[src/rtl/obstacle_manager_if.sv]
// Control inputs and obstacle-field outputs of obstacle_manager.
// The master side is the game top level; the slave side is the manager.
interface obstacle_manager_if #(
    parameter int unsigned NUM_OBS = 2,
    parameter int unsigned POS_W   = 8
);
    logic                       i_tick;
    logic                       i_run;
    logic                       i_restart;
    logic                       i_speed_up;
    logic [7:0]                 i_rng;
    logic [NUM_OBS*POS_W-1:0]   o_obs_pos;
    logic [NUM_OBS*3-1:0]       o_obs_type;
    logic [NUM_OBS-1:0]         o_obs_active;
    logic [2:0]                 o_speed;
    logic                       o_spawn_pulse;

    modport master (
        output i_tick, i_run, i_restart, i_speed_up, i_rng,
        input  o_obs_pos, o_obs_type, o_obs_active, o_speed, o_spawn_pulse
    );

    modport slave (
        input  i_tick, i_run, i_restart, i_speed_up, i_rng,
        output o_obs_pos, o_obs_type, o_obs_active, o_speed, o_spawn_pulse
    );
endinterface

[src/rtl/obstacle_manager.sv]
// Multi-channel obstacle spawner/scroller: spawns at SPAWN_POS with random type and gap,
// scrolls left by the current speed on each running game tick, and retires off-screen.
module obstacle_manager #(
    parameter int unsigned NUM_OBS   = 2,
    parameter int unsigned CONV      = 2,
    parameter int unsigned SPAWN_POS = 159,
    parameter int unsigned MIN_GAP   = 40,
    parameter int unsigned NUM_TYPES = 5,
    parameter int unsigned SPEED_MAX = 4
) (
    input  logic               clk,
    input  logic               rst_n,
    obstacle_manager_if.slave  bus
);
    localparam int unsigned POS_W = 10 - CONV;

    typedef enum logic {StIdle, StActive} state_e;

    state_e           r_state     [NUM_OBS];
    state_e           w_state_nxt [NUM_OBS];
    logic [POS_W-1:0] r_pos       [NUM_OBS];
    logic [POS_W-1:0] w_pos_nxt   [NUM_OBS];
    logic [2:0]       r_type      [NUM_OBS];
    logic [2:0]       w_type_nxt  [NUM_OBS];
    logic [2:0]       r_speed, w_speed_nxt;
    logic [7:0]       r_gap, w_gap_nxt;
    logic             r_spawn, w_spawn_nxt;

    logic               w_event;
    logic               w_spawn;
    logic               w_any_idle;
    logic [NUM_OBS-1:0] w_spawn_sel;
    logic [NUM_OBS-1:0] w_retire;
    logic [POS_W-1:0]   w_speed_ext;
    logic [2:0]         w_rng_lo;
    logic [2:0]         w_rng_type;
    logic               w_unused_rng;

    assign w_event      = bus.i_tick & bus.i_run;
    assign w_speed_ext  = POS_W'(r_speed);
    assign w_rng_lo     = bus.i_rng[2:0];
    assign w_rng_type   = (32'(w_rng_lo) >= NUM_TYPES) ? w_rng_lo - 3'(NUM_TYPES) : w_rng_lo;
    assign w_unused_rng = ^bus.i_rng[7:6];

    // Eligibility uses the pre-event state, so a channel retiring now cannot respawn now.
    always_comb begin
        w_any_idle  = 1'b0;
        w_spawn_sel = '0;
        w_retire    = '0;
        for (int i = 0; i < int'(NUM_OBS); i++) begin
            if (r_state[i] == StIdle && !w_any_idle) begin
                w_spawn_sel[i] = 1'b1;
                w_any_idle     = 1'b1;
            end
            w_retire[i] = (r_state[i] == StActive) && (r_pos[i] < w_speed_ext);
        end
    end

    assign w_spawn = w_event & (r_gap == 8'd0) & w_any_idle;

    always_ff @(posedge clk or negedge rst_n) begin
        if (!rst_n) begin
            for (int i = 0; i < int'(NUM_OBS); i++) begin
                r_state[i] <= StIdle;
            end
        end else begin
            for (int i = 0; i < int'(NUM_OBS); i++) begin
                r_state[i] <= w_state_nxt[i];
            end
        end
    end

    always_comb begin
        for (int i = 0; i < int'(NUM_OBS); i++) begin
            w_state_nxt[i] = r_state[i];
            if (bus.i_restart) begin
                w_state_nxt[i] = StIdle;
            end else if (w_event) begin
                unique case (r_state[i])
                    StIdle:   if (w_spawn && w_spawn_sel[i]) w_state_nxt[i] = StActive;
                    StActive: if (w_retire[i]) w_state_nxt[i] = StIdle;
                    default:  w_state_nxt[i] = StIdle;
                endcase
            end
        end
    end

    always_comb begin
        for (int i = 0; i < int'(NUM_OBS); i++) begin
            w_pos_nxt[i]  = r_pos[i];
            w_type_nxt[i] = r_type[i];
            if (bus.i_restart) begin
                w_pos_nxt[i]  = '1;
                w_type_nxt[i] = 3'd0;
            end else if (w_event) begin
                if (r_state[i] == StActive) begin
                    w_pos_nxt[i] = w_retire[i] ? '1 : r_pos[i] - w_speed_ext;
                end else if (w_spawn && w_spawn_sel[i]) begin
                    w_pos_nxt[i]  = POS_W'(SPAWN_POS);
                    w_type_nxt[i] = w_rng_type;
                end
            end
        end

        w_gap_nxt = r_gap;
        if (bus.i_restart) begin
            w_gap_nxt = 8'(MIN_GAP);
        end else if (w_spawn) begin
            w_gap_nxt = 8'(MIN_GAP) + {2'b00, bus.i_rng[5:0]};
        end else if (w_event && r_gap != 8'd0) begin
            w_gap_nxt = r_gap - 8'd1;
        end

        // A speed_up alongside an event only takes effect on the following event.
        w_speed_nxt = r_speed;
        if (bus.i_restart) begin
            w_speed_nxt = 3'd1;
        end else if (bus.i_speed_up && r_speed < 3'(SPEED_MAX)) begin
            w_speed_nxt = r_speed + 3'd1;
        end

        w_spawn_nxt = w_spawn & ~bus.i_restart;
    end

    always_ff @(posedge clk or negedge rst_n) begin
        if (!rst_n) begin
            for (int i = 0; i < int'(NUM_OBS); i++) begin
                r_pos[i]  <= '1;
                r_type[i] <= 3'd0;
            end
            r_speed <= 3'd1;
            r_gap   <= 8'(MIN_GAP);
            r_spawn <= 1'b0;
        end else begin
            for (int i = 0; i < int'(NUM_OBS); i++) begin
                r_pos[i]  <= w_pos_nxt[i];
                r_type[i] <= w_type_nxt[i];
            end
            r_speed <= w_speed_nxt;
            r_gap   <= w_gap_nxt;
            r_spawn <= w_spawn_nxt;
        end
    end

    always_comb begin
        bus.o_obs_pos    = '0;
        bus.o_obs_type   = '0;
        bus.o_obs_active = '0;
        for (int i = 0; i < int'(NUM_OBS); i++) begin
            bus.o_obs_pos[i*POS_W +: POS_W] = r_pos[i];
            bus.o_obs_type[i*3 +: 3]        = r_type[i];
            bus.o_obs_active[i]             = (r_state[i] == StActive);
        end
        bus.o_speed       = r_speed;
        bus.o_spawn_pulse = r_spawn;
    end
endmodule

[src/flat_wrapper.sv]
// flat-port wrapper written by rule: the top's interface ports become plain ports
module obstacle_manager_flat 
#(
    parameter int unsigned NUM_OBS   = 2,
    parameter int unsigned CONV      = 2,
    parameter int unsigned SPAWN_POS = 159,
    parameter int unsigned MIN_GAP   = 40,
    parameter int unsigned NUM_TYPES = 5,
    parameter int unsigned SPEED_MAX = 4
)
  (clk, rst_n, bus_i_tick, bus_i_run, bus_i_restart, bus_i_speed_up, bus_i_rng, bus_o_obs_pos, bus_o_obs_type, bus_o_obs_active, bus_o_speed, bus_o_spawn_pulse);
  obstacle_manager_if #(.NUM_OBS(NUM_OBS), .POS_W((10 - CONV))) bus_i ();
  input  logic clk;
  input  logic rst_n;
  input wire logic [$bits(bus_i.i_tick)-1:0] bus_i_tick;
  input wire logic [$bits(bus_i.i_run)-1:0] bus_i_run;
  input wire logic [$bits(bus_i.i_restart)-1:0] bus_i_restart;
  input wire logic [$bits(bus_i.i_speed_up)-1:0] bus_i_speed_up;
  input wire logic [$bits(bus_i.i_rng)-1:0] bus_i_rng;
  output wire logic [$bits(bus_i.o_obs_pos)-1:0] bus_o_obs_pos;
  output wire logic [$bits(bus_i.o_obs_type)-1:0] bus_o_obs_type;
  output wire logic [$bits(bus_i.o_obs_active)-1:0] bus_o_obs_active;
  output wire logic [$bits(bus_i.o_speed)-1:0] bus_o_speed;
  output wire logic [$bits(bus_i.o_spawn_pulse)-1:0] bus_o_spawn_pulse;
  assign bus_i.i_tick = bus_i_tick;
  assign bus_i.i_run = bus_i_run;
  assign bus_i.i_restart = bus_i_restart;
  assign bus_i.i_speed_up = bus_i_speed_up;
  assign bus_i.i_rng = bus_i_rng;
  assign bus_o_obs_pos = bus_i.o_obs_pos;
  assign bus_o_obs_type = bus_i.o_obs_type;
  assign bus_o_obs_active = bus_i.o_obs_active;
  assign bus_o_speed = bus_i.o_speed;
  assign bus_o_spawn_pulse = bus_i.o_spawn_pulse;
  obstacle_manager #(.NUM_OBS(NUM_OBS), .CONV(CONV), .SPAWN_POS(SPAWN_POS), .MIN_GAP(MIN_GAP), .NUM_TYPES(NUM_TYPES), .SPEED_MAX(SPEED_MAX)) u_core (.clk(clk), .rst_n(rst_n), .bus(bus_i));
endmodule
[config.mk]
export PLATFORM = ihp-sg13g2
export DESIGN_NAME = obstacle_manager_flat
export DESIGN_NICKNAME = d
export VERILOG_FILES = /design/src/rtl/obstacle_manager_if.sv /design/src/rtl/obstacle_manager.sv /design/src/flat_wrapper.sv
export SDC_FILE = /design/constraint.sdc
export NUM_CORES = 1
export LEC_CHECK = 0
export BUFFER_PORTS_ARGS = -buffer_cell sg13g2_buf_2
export CORE_MARGIN = 35
export CORE_UTILIZATION = 61
export DETAILED_ROUTE_END_ITERATION = 10
export PLACE_DENSITY = 0.87
export SYNTH_ARGS = -nofsm -noshare
export SYNTH_HDL_FRONTEND = slang
export SYNTH_SLANG_ARGS = --single-unit
[constraint.sdc]
create_clock -name clk -period 1.86 [get_ports clk]
set_input_delay 0.093 -clock clk [delete_from_list [all_inputs] [get_ports clk]]
set_output_delay 0.093 -clock clk [all_outputs]
set_load 0.005 [all_outputs]
**Word-level counts from Yosys, hierarchy flattened**

Index checks and enable logic that the tools add are counted.

- $add $sub $neg: 6
- Magnitude comparators: 4
- Eq/ne operators: 2
- Mux-type cells: 37
- Bitwise logic cells: 7
- Reduce and logical (&&, ||, !) cells: 20

Operators by type and width:

| operator | count |
|---|---|
| 8-bit two-way mux | 13 |
| 3-bit two-way mux | 11 |
| 8-bit by 3-bit less-than comparator with 1-bit output | 2 |
| 8-bit by 3-bit subtractor with 8-bit output | 2 |
| 1-bit two-way mux | 11 |
| 3-bit nonzero test | 3 |
| 8-bit zero test | 1 |
| 2-bit nonzero test | 4 |
| 8-bit nonzero test | 1 |
| 8-bit by 1-bit subtractor with 8-bit output (second input constant) | 1 |
| 6-bit by 6-bit adder with 7-bit output (first input constant) | 1 |
| 1-bit logical AND | 7 |
| 3-bit AND reduction | 2 |
| 1-bit AND | 4 |
| 2-bit != test (second input constant) | 2 |
| 1-bit case mux with 2 select lines | 2 |
| 2-bit AND reduction | 2 |
| 3-bit by 1-bit adder with 3-bit output (second input constant) | 1 |
| 3-bit >= comparator (second input constant) | 1 |
| 3-bit less-than comparator (second input constant) | 1 |
| 1-bit NOT | 3 |
| 3-bit subtractor (second input constant) | 1 |

- Bits in registers: 36
- Bits of input ports: 14
- Output and inout bits: 28

**Logic depth before layout (Yosys ltp)**

Gate-level depths: netlist of the first run.

- Word-level depth: 9
- Mapped depth: 7
- Gate-level depth less buffers: 5

**Worst setup path before layout of the first run**

OpenSTA, ideal clock, no wires.

- Kind: reg2reg
- From: register u_core.r_gap[0]
- To: register u_core.r_type, in the netlist u_core.bus.o_obs_type[1]
- Library setup time: 0.117 ns
- Arrival: 1.017 ns
- Setup slack: 0.726 ns
- Stages on the path, launching flop included: 7
- Buffers on the path: 1
- Cells stage by stage: dfrbpq_1 nor3_2 and3_2 and4_1 buf_4 mux2_1 and2_1

- Word-level cells in the longest chain between the ends: 6

RTL lines:

| item | RTL line | source |
|---|---|---|
| start: declaration | obstacle_manager.sv:26 | `logic [7:0] r_gap, w_gap_nxt;` |
| start signal: assignment | obstacle_manager.sv:132 | `r_gap <= 8'(MIN_GAP);` |
| start signal: assignment | obstacle_manager.sv:140 | `r_gap <= w_gap_nxt;` |
| 8-bit zero test | obstacle_manager.sv:59 | `assign w_spawn = w_event & (r_gap == 8'd0) & w_any_idle;` |
| 1-bit AND (2 in a row) | obstacle_manager.sv:59 |  |
| 1-bit logical AND | obstacle_manager.sv:98 | `end else if (w_spawn && w_spawn_sel[i]) begin` |
| 2-bit nonzero test (no line) | -- |  |
| 3-bit AND reduction (no line) | -- |  |
| end signal: indexed assignment | obstacle_manager.sv:137 | `r_type[i] <= w_type_nxt[i];` |
| end: declaration | obstacle_manager.sv:23 | `logic [2:0] r_type [NUM_OBS];` |

Every way passes these cells.
A chain may end at the register's enable or synchronous reset.

**Worst setup path in the final report of the first run**

- From: register u_core.r_speed[1], in the netlist u_core.bus.o_speed[1]
- To: register u_core.r_pos, in the netlist u_core.bus.o_obs_pos[1]

- Word-level cells in the longest chain between the ends: 6
- Elaborated cells between the ends (all ways): 7
- Those cells by class: add/sub: 1; order compare: 1; mux: 4; reduce/logical: 1

RTL lines:

| item | RTL line | source |
|---|---|---|
| start: declaration | obstacle_manager.sv:25 | `logic [2:0] r_speed, w_speed_nxt;` |
| start signal: assignment | obstacle_manager.sv:139 | `r_speed <= w_speed_nxt;` |
| 8-bit by 3-bit less-than comparator with 1-bit output | obstacle_manager.sv:55 | `w_retire[i] = (r_state[i] == StActive) && (r_pos[i] < w_speed_ext);` |
| 1-bit logical AND | obstacle_manager.sv:55 |  |
| 8-bit two-way mux (*) | obstacle_manager.sv:97 | `w_pos_nxt[i] = w_retire[i] ? '1 : r_pos[i] - w_speed_ext;` |
| 8-bit two-way mux (*) | obstacle_manager.sv:96 | `if (r_state[i] == StActive) begin` |
| 8-bit two-way mux (*) | obstacle_manager.sv:95 | `end else if (w_event) begin` |
| 8-bit two-way mux (*) | obstacle_manager.sv:92 | `if (bus.i_restart) begin` |
| end signal: indexed assignment | obstacle_manager.sv:136 | `r_pos[i] <= w_pos_nxt[i];` |
| end: declaration | obstacle_manager.sv:21 | `logic [POS_W-1:0] r_pos [NUM_OBS];` |

Mark *: on every way between the ends. The rest lies on a longest branch, timed or not. The select of a mux whose other input is x is not followed.

==> flow_metrics.env, run 1 <==
export IMPL_area_growth_pct=12.3
export IMPL_place_area_sq_mm=0.00431
export IMPL_cts_buffers=9
export IMPL_slew_headroom_pct=87.7
export IMPL_dp_cells=318
export IMPL_fin_nets=343
export IMPL_vias=2050
export IMPL_min_path_type="in2reg"
export IMPL_drt_initial_drc_count=197
export IMPL_end_kind="register"
export IMPL_ios=42
export IMPL_path_common_cell="nand3_1"
export IMPL_cp_slowest_cell="nand3_1"
export IMPL_h_tree_depth=3
export IMPL_r2r_start="u_core.bus.o_speed[1]"
export IMPL_clk_pin_slew_ns=0.04
export IMPL_instances_no_fill=331
export IMPL_max_stage_delay_ns=0.30
export IMPL_power_leakage_nw=121
export IMPL_synthMuxAreaShare_pct=0.456
export IMPL_drc=0
export IMPL_grt_ovfl_total=0
export IMPL_nFillCells=299
export IMPL_worstPathRequired_ns=1.96
export IMPL_grt_pass1_vias=2052
export IMPL_holdWs_ns=0.0639
export IMPL_vias_per_cell=6.19
export IMPL_core_sq_mm=0.00610
export IMPL_grt_max_degree=9
export IMPL_row_count=20
export IMPL_cap_violations=0
export IMPL_finalWirelength_microns=7920
export IMPL_whs_path_depth=3
export IMPL_die_x_microns=151
export IMPL_wl_metal3_microns=3500
export IMPL_cts_tree="done"
export IMPL_arrival_ns=1.51
export IMPL_synth_cell_types=33
export IMPL_skew_ns=0.00629
export IMPL_avgSynthCellArea_sq_um=14.5
export IMPL_clk_latency_ns=0.22
export IMPL_clock_path_buffers=2
export IMPL_finalCritPeriodShare_pct=76.1
export IMPL_power_density_mw_per_mm2=354
export IMPL_synth_xor_area_share_pct=4.01
export IMPL_grt_total_usage_pct=4.82
export IMPL_cts_root_buffer="buf_4"
export IMPL_taps=0
export IMPL_wl_metal4_microns=321
export IMPL_min_period_ns=1.42
export IMPL_antenna_found_initial=0
export IMPL_r2r_end="u_core.bus.o_obs_pos[1]"
export IMPL_io_buffer_count=39
export IMPL_regArea_sq_mm=0.00176
export IMPL_grt_setup_unrepaired="false"
export IMPL_synth_comb_area_leader="simple AND/OR/NAND/NOR gates"
export IMPL_drv_fanout=0
export IMPL_synthSimpleGateAreaFrac_pct=28.1
export IMPL_postCtsSetupBuffers=0
export IMPL_metal2Wirelength_microns=4070
export IMPL_slew_violations=0
export IMPL_post_drt_wl_per_cell_microns=23.9
export IMPL_ant_nets=0
export IMPL_fmax_mhz=706
export IMPL_crit_fanout=7
export IMPL_finalHoldViolCount=0
export IMPL_min_to="u_core.r_gap[0]"
export IMPL_r2r_cells=6
export IMPL_clock_sinks=36
export IMPL_antenna_cells=0
export IMPL_vdd_drop_max_mv=3.64
export IMPL_syn_inst=275
export IMPL_cts_hold_buffers=0
export IMPL_tightest_slew_ns=0.308
export IMPL_synthesis_area_sq_mm=0.00398
export IMPL_setup_viol=0
export IMPL_crit_chain="buf_1, nor2_1, o21ai_1, nand3_1, nand4_1, nand3_1"
export IMPL_hold_start="bus_i_rng[0]"
export IMPL_final_util_pct=73.3
export IMPL_grt_pass1_wl_microns=12500
export IMPL_critPathLaunchType="register"
export IMPL_synth_compound_area_share_pct=16.4
export IMPL_ys_seq_elements=36
export IMPL_cts_resized=0
export IMPL_die_area_sq_mm=0.0227
export IMPL_synth_net_count=289
export IMPL_die_h_microns=151
export IMPL_final_area_sq_mm=0.00447
export IMPL_outcome="finished, final reports clean"
export IMPL_initial_utilization_pct=65.3
export IMPL_dr_pass1_iters=4
export IMPL_ys_warn_count=1
export IMPL_multi_input_area_sq_mm=0.00195
export IMPL_reg2reg_slack_ns=0.44
export IMPL_tns_ns=0
export IMPL_final_layout_size_suffix_gt1_share_pct=16.0
export IMPL_gp_congestion=0.513
export IMPL_dp_hpwl_microns=6290
export IMPL_ys_seq_area_share_pct=44.3
export IMPL_crit_type="reg2reg"
## stage by stage
step	power (mW)	setup WS, ns
floorplan	1.19	0.726
detailed placement	1.23	0.503
finish	1.58	0.444
global placement	1.23	0.534
CTS	1.59	0.473
global route	1.64	0.320
## cell families (layout without fill, tap and decap cells)
logic type | count (synthesis) | after routing
AO/OA/AOI/OAI | 67 | 67
buffers and inverters | 36 | 92
XOR/XNOR | 11 | 11
flip-flops | 36 | 36
AND/OR/NAND/NOR | 124 | 124
multiplexers | 1 | 1
## per-layer routing
layer,global-route usage [%],vias up,part of all wire (%)
Metal1,-,1084,-
Metal4,0,2,4.1
Metal2,11.8,900,51
Metal3,7.87,64,44
Metal5,0,-,0.29
## cell usage after synthesis (all sizes together)
cell type / n / area [sq um]
nand3: 13 / 118
and2: 9 / 81.6
a221oi: 3 / 43.5
buf: 12 / 134
and4: 1 / 14.5
mux2: 1 / 18.1
or4: 1 / 14.5
o21ai: 22 / 200
nor2: 19 / 142
a22oi: 6 / 65.1
nor2b: 7 / 63.5
or2: 2 / 18.1
nor3: 9 / 96.2
nand2b: 12 / 114
a21oi: 31 / 281
nand4: 10 / 109
nand3b: 1 / 12.7
and3: 2 / 25.4
a21o: 5 / 63.5
nor4: 5 / 54.4
nand2: 30 / 218
or3: 3 / 38.1
xnor2: 8 / 116
xor2: 3 / 43.5
dfrbpq: 36 / 1760
inv: 24 / 131
## worst max-delay path: cells and delay by family, from the launching register on
family | cells | cell delay (ns)
flops | 1 | 0.25
simple gates | 4 | 0.59
buf+inv | 1 | 0.19
compound gates | 1 | 0.27
## worst max path at each step
stage | start | endpoint | slack (ns) | cells after the start
4_1_cts | u_core.bus.o_speed[1] | u_core.bus.o_obs_pos[1] | 0.47 | 6
2_1_floorplan | u_core.r_gap[0] | u_core.bus.o_obs_type[1] | 0.73 | 6
3_5_place_dp | u_core.bus.o_speed[1] | u_core.bus.o_obs_pos[1] | 0.50 | 6
6_report | u_core.bus.o_speed[1] | u_core.bus.o_obs_pos[1] | 0.44 | 6
5_1_grt | u_core.bus.o_speed[1] | u_core.bus.o_obs_pos[0] | 0.32 | 6
3_3_place_gp | u_core.bus.o_speed[1] | u_core.bus.o_obs_pos[1] | 0.53 | 6
## layout by cell type (no fill, tap or decap), types with 6 or more instances in the layout
cell,synthesis,routed
a21oi_1,31,31
a22oi_1,6,6
and2_1,9,9
buf_1,5,16
buf_2,4,39
buf_4,1,9
dfrbpq_1,36,36
inv_1,24,28
nand2_1,30,30
nand2b_1,11,11
nand3_1,13,13
nand4_1,10,10
nor2_1,18,18
nor2b_1,7,7
nor3_1,7,7
o21ai_1,22,22
xnor2_1,8,8
## power by group
part           internal, mW  switching, mW  total, mW
Sequential             1.07         0.0150       1.09
Combinational        0.0549         0.0798      0.135
Clock                 0.184          0.177      0.360
Total                  1.31          0.271       1.58
## final cells by class
class	count	share of cell area, %
Clock buffer	9	2.92
Multi-Input combinational cell	203	43.7
Timing Repair Buffer	55	10.5
Clock inverter	4	0.487
Inverter	24	2.92
Sequential cell	36	39.5
## sequential cells by signal (all words and copies together), names as in the netlist
name	flops
u_core.bus.o_obs_pos	16
u_core.r_gap	8
u_core.bus.o_obs_type	6
u_core.bus.o_speed	3
u_core.bus.o_obs_active	2
u_core.bus.o_spawn_pulse	1
Note: power is estimated with default switching activity, not from simulation.
==> inputs of run 2 (changes only) <==
--- a/config.mk
+++ b/config.mk
@@ -7,9 +7,9 @@
 export LEC_CHECK = 0
 export BUFFER_PORTS_ARGS = -buffer_cell sg13g2_buf_2
 export CORE_MARGIN = 35
-export CORE_UTILIZATION = 61
+export CORE_UTILIZATION = 51
 export DETAILED_ROUTE_END_ITERATION = 10
-export PLACE_DENSITY = 0.87
+export PLACE_DENSITY = 0.78
 export SYNTH_ARGS = -nofsm -noshare
 export SYNTH_HDL_FRONTEND = slang
 export SYNTH_SLANG_ARGS = --single-unit
==> constraint.sdc (replaced) <==
create_clock -name clk -period 1.15 [get_ports clk]
set_input_delay 0.0575 -clock clk [delete_from_list [all_inputs] [get_ports clk]]
set_output_delay 0.0575 -clock clk [all_outputs]
set_load 0.005 [all_outputs]
==> run 2 against run 1 <==
Clock-buffer cell count unchanged. Flip-flop and latch count did not move. Sequential share of layout area fell by 2.2 points. Hold slack worse by 0.039 ns. Critical path type unchanged. Critical endpoint is now u_core.bus.o_obs_type[1]. Largest cell class unchanged. Largest power group unchanged.
==> flow_metrics.env, run 2 (synthesis results as in run 1) <==
export IMPL_initial_utilization_pct=54.5
export IMPL_largest_register_ffs=16
export IMPL_clock_path_buffers=2
export IMPL_finalWirelength_microns=8450
export IMPL_die_area_sq_mm=0.0251
export IMPL_crit_fanout=3
export IMPL_h_tree_depth=3
export IMPL_cts_root_buffer="buf_4"
export IMPL_clk_pin_slew_ns=0.04
export IMPL_nFillCells=384
export IMPL_post_place_ws_ns=-0.0242
export IMPL_crit_type="reg2reg"
export IMPL_grt_max_degree=9
export IMPL_finalCritPeriodShare_pct=96.4
export IMPL_fin_nets=370
export IMPL_drt_initial_drc_count=136
export IMPL_setup_viol=0
export IMPL_cap_violations=0
export IMPL_slew_headroom_pct=89.5
export IMPL_internal_power_mw=2.15
export IMPL_end_kind="register"
export IMPL_row_count=22
export IMPL_dp_hpwl_microns=6630
export IMPL_p_sw_share_pct=17.8
export IMPL_critPathLaunchType="register"
export IMPL_ios=42
export IMPL_power_density_mw_per_mm2=551
export IMPL_core_sq_mm=0.00730
export IMPL_grt_pass1_vias=2071
export IMPL_cts_buffers=9
export IMPL_drc=0
export IMPL_vias_per_cell=6.00
export IMPL_drv_fanout=0
export IMPL_antenna_cells=0
export IMPL_antenna_found_initial=0
export IMPL_multi_input_area_sq_mm=0.00198
export IMPL_io_buffer_count=39
export IMPL_vias=2147
export IMPL_combPwrFrac_pct=10.0
export IMPL_vdd_drop_max_mv=3.50
export IMPL_die_x_microns=158
export IMPL_ant_nets=0
export IMPL_seqPwrFrac_pct=67.2
export IMPL_dr_pass1_iters=4
export IMPL_regArea_sq_mm=0.00177
export IMPL_worstPathRequired_ns=1.26
export IMPL_post_drt_wl_per_cell_microns=23.6
export IMPL_grt_pass1_wl_microns=12700
export IMPL_cts_tree="done"
export IMPL_grt_total_usage_pct=4.53
export IMPL_clk_latency_ns=0.23
export IMPL_tightest_slew_ns=0.262
export IMPL_min_period_ns=1.11
export IMPL_grt_ovfl_total=0
export IMPL_min_path_type="in2reg"
export IMPL_finalHoldViolCount=0
export IMPL_setup_slack_ns=0.0413
export IMPL_p_sw_mw=0.468
export IMPL_final_layout_size_suffix_gt1_share_pct=19.8
export IMPL_slew_violations=0
export IMPL_power_leakage_nw=183
export IMPL_die_h_microns=158
export IMPL_arrival_ns=1.22
export IMPL_taps=0
export IMPL_final_cell_mix="buf_2 (43), buf_1 (36), dfrbpq_1 (31), a21oi_1 (30), nand2_1 (29)"
export IMPL_gp_congestion=0.498
export IMPL_clock_sinks=36
export IMPL_fmax_mhz=902
export IMPL_outcome="finished, final reports clean"
export IMPL_final_util_pct=65.1
export IMPL_dp_cells=336
export IMPL_p_clk_share_pct=22.8
export IMPL_layout_commonest_cell="buf_2"
export IMPL_area_growth_pct=19.6
export IMPL_instances_no_fill=358
export IMPL_skew_ns=0.00536
## run 2: cell count changes in the layout (fill, tap and decap cells not counted), moves of 2 or more
cell	previous run	this run
buf_8	0	3
dfrbpq_1	36	31
nor2b_1	7	5
nor2b_2	0	2
buf_2	39	43
buf_1	16	36
dfrbpq_2	0	5
## run 2: final timing paths
| kind | slack (ns) | from | cells after the start | end |
|---|---|---|---|---|
| hold / removal | 0.03 | bus_i_speed_up | 3 | u_core.bus.o_speed[2] |
| hold reg to reg | 0.30 | u_core.bus.o_obs_type[3] | 2 | u_core.bus.o_obs_type[3] |
| max in group asynchronous | 0.75 | rst_n | 2 | u_core.bus.o_obs_pos[9] |
| setup reg to reg | 0.04 | u_core.r_gap[1] | 5 | u_core.bus.o_obs_type[1] |
| min in group asynchronous | 0.08 | rst_n | 1 | u_core.bus.o_obs_active[0] |
| setup / recovery | 0.04 | u_core.r_gap[1] | 5 | u_core.bus.o_obs_type[1] |
## run 2: metrics by stage
stage          instance area, sq um  hold WS, ns  power, mW  TNS [ns]
6_report                       4760       0.0251       2.62         0
5_1_grt                        4760       0.0108       2.71  -0.00187
4_1_cts                        4610       0.0159       2.61         0
3_5_place_dp                   4450        0.250       2.01   -0.0261
3_3_place_gp                   4450        0.256       2.00         0
2_1_floorplan                  3980        0.155       1.93         0
## run 2: what timing repair did
action	in CTS	in global routing
pin swaps	0	8
hold buffers	0	0
gates resized for setup	2	16
setup buffers	0	9
setup endpoints to repair	5	26
## run 2: worst max-delay path: stages (launching register included)
cell,delay [ns]
dfrbpq_1,0.20
nor3_2,0.14
and3_2,0.19
and4_1,0.22
mux2_1,0.18
and2_1,0.07
## run 2: cell type report
class	count	area share [%]
multi-input cells	203	41.6
flip-flops and latches	36	37.3
repair buffers	82	15.2
clock buffers	9	2.75
inverters	24	2.75
clock inverters	4	0.458
## run 2: power by group through the flow
stage          logic [mW]  clock network (mW)  registers [mW]
6_report            0.262               0.597            1.76
3_5_place_dp        0.235                   0            1.78
5_1_grt             0.290               0.660            1.76
2_1_floorplan       0.154                   0            1.77
4_1_cts             0.238               0.613            1.76
3_3_place_gp        0.230                   0            1.77
## run 2: routing by layer
| metal | up-vias | share of wire (%) | global-route usage (%) | wire [microns] |
|---|---|---|---|---|
| Metal5 | - | 0 | 0 | 0 |
| Metal4 | 0 | 2.8 | 0 | 238 |
| Metal3 | 42 | 47 | 7.55 | 3980 |
| Metal2 | 965 | 50 | 10.9 | 4230 |
| Metal1 | 1140 | - | - | - |
==> inputs of run 3 (changes only) <==
--- a/config.mk
+++ b/config.mk
@@ -7,9 +7,8 @@
 export LEC_CHECK = 0
 export BUFFER_PORTS_ARGS = -buffer_cell sg13g2_buf_2
 export CORE_MARGIN = 35
-export CORE_UTILIZATION = 51
+export CORE_UTILIZATION = 25
 export DETAILED_ROUTE_END_ITERATION = 10
-export PLACE_DENSITY = 0.78
 export SYNTH_ARGS = -nofsm -noshare
 export SYNTH_HDL_FRONTEND = slang
 export SYNTH_SLANG_ARGS = --single-unit
==> run 3 against run 2 <==
Clock skew grew 0.00090 ns. Cell count grew 2.2%. Non-clock buffer count increased by 8. Sequential share of layout area shrank 0.27 points. Register-to-register slack is essentially flat. Sequential power about the same. Critical path depth is 1 higher. Flip-flop and latch count did not move.
==> flow_metrics.env, run 3 (synthesis results as in run 1) <==
export IMPL_outcome="finished, final reports clean"
export IMPL_layout_commonest_cell="buf_2"
export IMPL_vias=2223
export IMPL_r2r_cells=6
export IMPL_slew_headroom_pct=89.5
export IMPL_crit_type="reg2reg"
export IMPL_clk_pin_slew_ns=0.04
export IMPL_final_cell_mix="buf_2 (50), buf_1 (39), nand2_1 (30), dfrbpq_1 (30)"
export IMPL_min_period_ns=1.11
export IMPL_cts_hold_buffers=0
export IMPL_grt_setup_unrepaired="true"
export IMPL_largest_register_ffs=16
export IMPL_initial_utilization_pct=26.2
export IMPL_area_growth_pct=20.6
export IMPL_h_tree_depth=3
export IMPL_finalWirelength_microns=9600
export IMPL_worstPathRequired_ns=1.24
export IMPL_gp_congestion=0.502
export IMPL_final_area_sq_mm=0.00480
export IMPL_grt_max_degree=9
export IMPL_final_util_pct=31.5
export IMPL_drc=0
export IMPL_ant_nets=0
export IMPL_setup_viol=0
export IMPL_wl_metal3_microns=4550
export IMPL_critPathLaunchType="register"
export IMPL_final_layout_size_suffix_gt1_share_pct=21.6
export IMPL_place_area_sq_mm=0.00451
export IMPL_grt_ovfl_total=0
export IMPL_clock_sinks=36
export IMPL_arrival_ns=1.20
export IMPL_antenna_found_initial=0
export IMPL_finalHoldViolCount=0
export IMPL_row_count=32
export IMPL_whs_path_depth=3
export IMPL_cts_tree="done"
export IMPL_finalCritPeriodShare_pct=96.3
export IMPL_dp_hpwl_microns=7440
export IMPL_die_x_microns=196
export IMPL_vias_per_cell=6.07
export IMPL_ios=42
export IMPL_core_sq_mm=0.0152
export IMPL_post_drt_wl_per_cell_microns=26.2
export IMPL_drt_initial_drc_count=65
export IMPL_end_kind="register"
export IMPL_fin_nets=378
export IMPL_clk_latency_ns=0.22
export IMPL_metal2Wirelength_microns=4820
export IMPL_grt_pass1_vias=2262
export IMPL_slew_violations=0
export IMPL_grt_pass1_wl_microns=14500
export IMPL_cts_buffers=9
export IMPL_min_path_type="in2reg"
export IMPL_crit_fanout=4
export IMPL_die_area_sq_mm=0.0385
export IMPL_power_leakage_nw=663
export IMPL_wl_metal4_microns=227
export IMPL_fmax_mhz=903
export IMPL_vdd_drop_max_mv=7.00
export IMPL_antenna_cells=0
export IMPL_clock_path_buffers=2
export IMPL_power_density_mw_per_mm2=545
export IMPL_die_h_microns=196
export IMPL_cts_root_buffer="buf_4"
export IMPL_io_buffer_count=39
export IMPL_grt_total_usage_pct=3.27
export IMPL_dr_pass1_iters=4
export IMPL_holdWs_ns=0.0269
export IMPL_tightest_slew_ns=0.264
export IMPL_drv_fanout=0
export IMPL_taps=0
export IMPL_skew_ns=0.00626
export IMPL_cap_violations=0
run 3: per-layer routing:
layer | up-vias | track usage, % | part of all wire (%)
Metal3 | 40 | 5.72 | 47
Metal2 | 1028 | 7.34 | 50
Metal4 | 0 | 0.167 | 2.4
Metal5 | - | 0 | 0
Metal1 | 1155 | - | -
run 3: power breakdown:
group / internal, mW / switching, mW
combinational: 0.111 / 0.149
sequential: 1.74 / 0.0204
clock: 0.297 / 0.302
run 3: metrics by stage:
step | setup slack, ns | total power [mW] | instances | setup TNS, ns
5_1_grt | -0.0131 | 2.72 | 366 | -0.0409
3_3_place_gp | 0.0263 | 2.02 | 344 | 0
3_5_place_dp | -0.0313 | 2.02 | 344 | -0.0412
2_1_floorplan | 0.0158 | 1.93 | 275 | 0
4_1_cts | 0.00552 | 2.63 | 358 | 0
6_report | 0.0425 | 2.62 | 366 | 0
run 3: layout make-up:
class	count	area, sq um
fillers	1052	10400
flip-flops and latches	36	1770
inverters	24	131
clock buffers	9	131
multi-input cells	203	1990
repair buffers	90	751
clock inverters	4	21.8
run 3: worst max-delay path, stage by stage, from the launching register on:
cell and delay (ns):
dfrbpq_2 0.20, nor2b_2 0.12, nand3_1 0.15, or4_1 0.27, buf_1 0.10, nand2b_1 0.08, a21oi_1 0.06
run 3: final timing paths:
| path | endpoint | slack, ns | start |
|---|---|---|---|
| setup / recovery | u_core.bus.o_obs_type[4] | 0.04 | u_core.r_gap[3] |
| max in group asynchronous | u_core.bus.o_obs_type[3] | 0.75 | rst_n |
| hold / removal | u_core.bus.o_speed[2] | 0.03 | bus_i_speed_up |
| hold reg to reg | u_core.bus.o_obs_type[4] | 0.30 | u_core.bus.o_obs_type[4] |
| min in group asynchronous | u_core.bus.o_obs_active[0] | 0.09 | rst_n |
| setup reg to reg | u_core.bus.o_obs_type[4] | 0.04 | u_core.r_gap[3] |
run 3: what timing repair did:
| action | in CTS | in global routing |
|---|---|---|
| cloned | 0 | 0 |
| setup endpoints to repair | 3 | 25 |
| setup buffers | 1 | 8 |
| pin swaps | 1 | 12 |
| resized for setup | 2 | 18 |
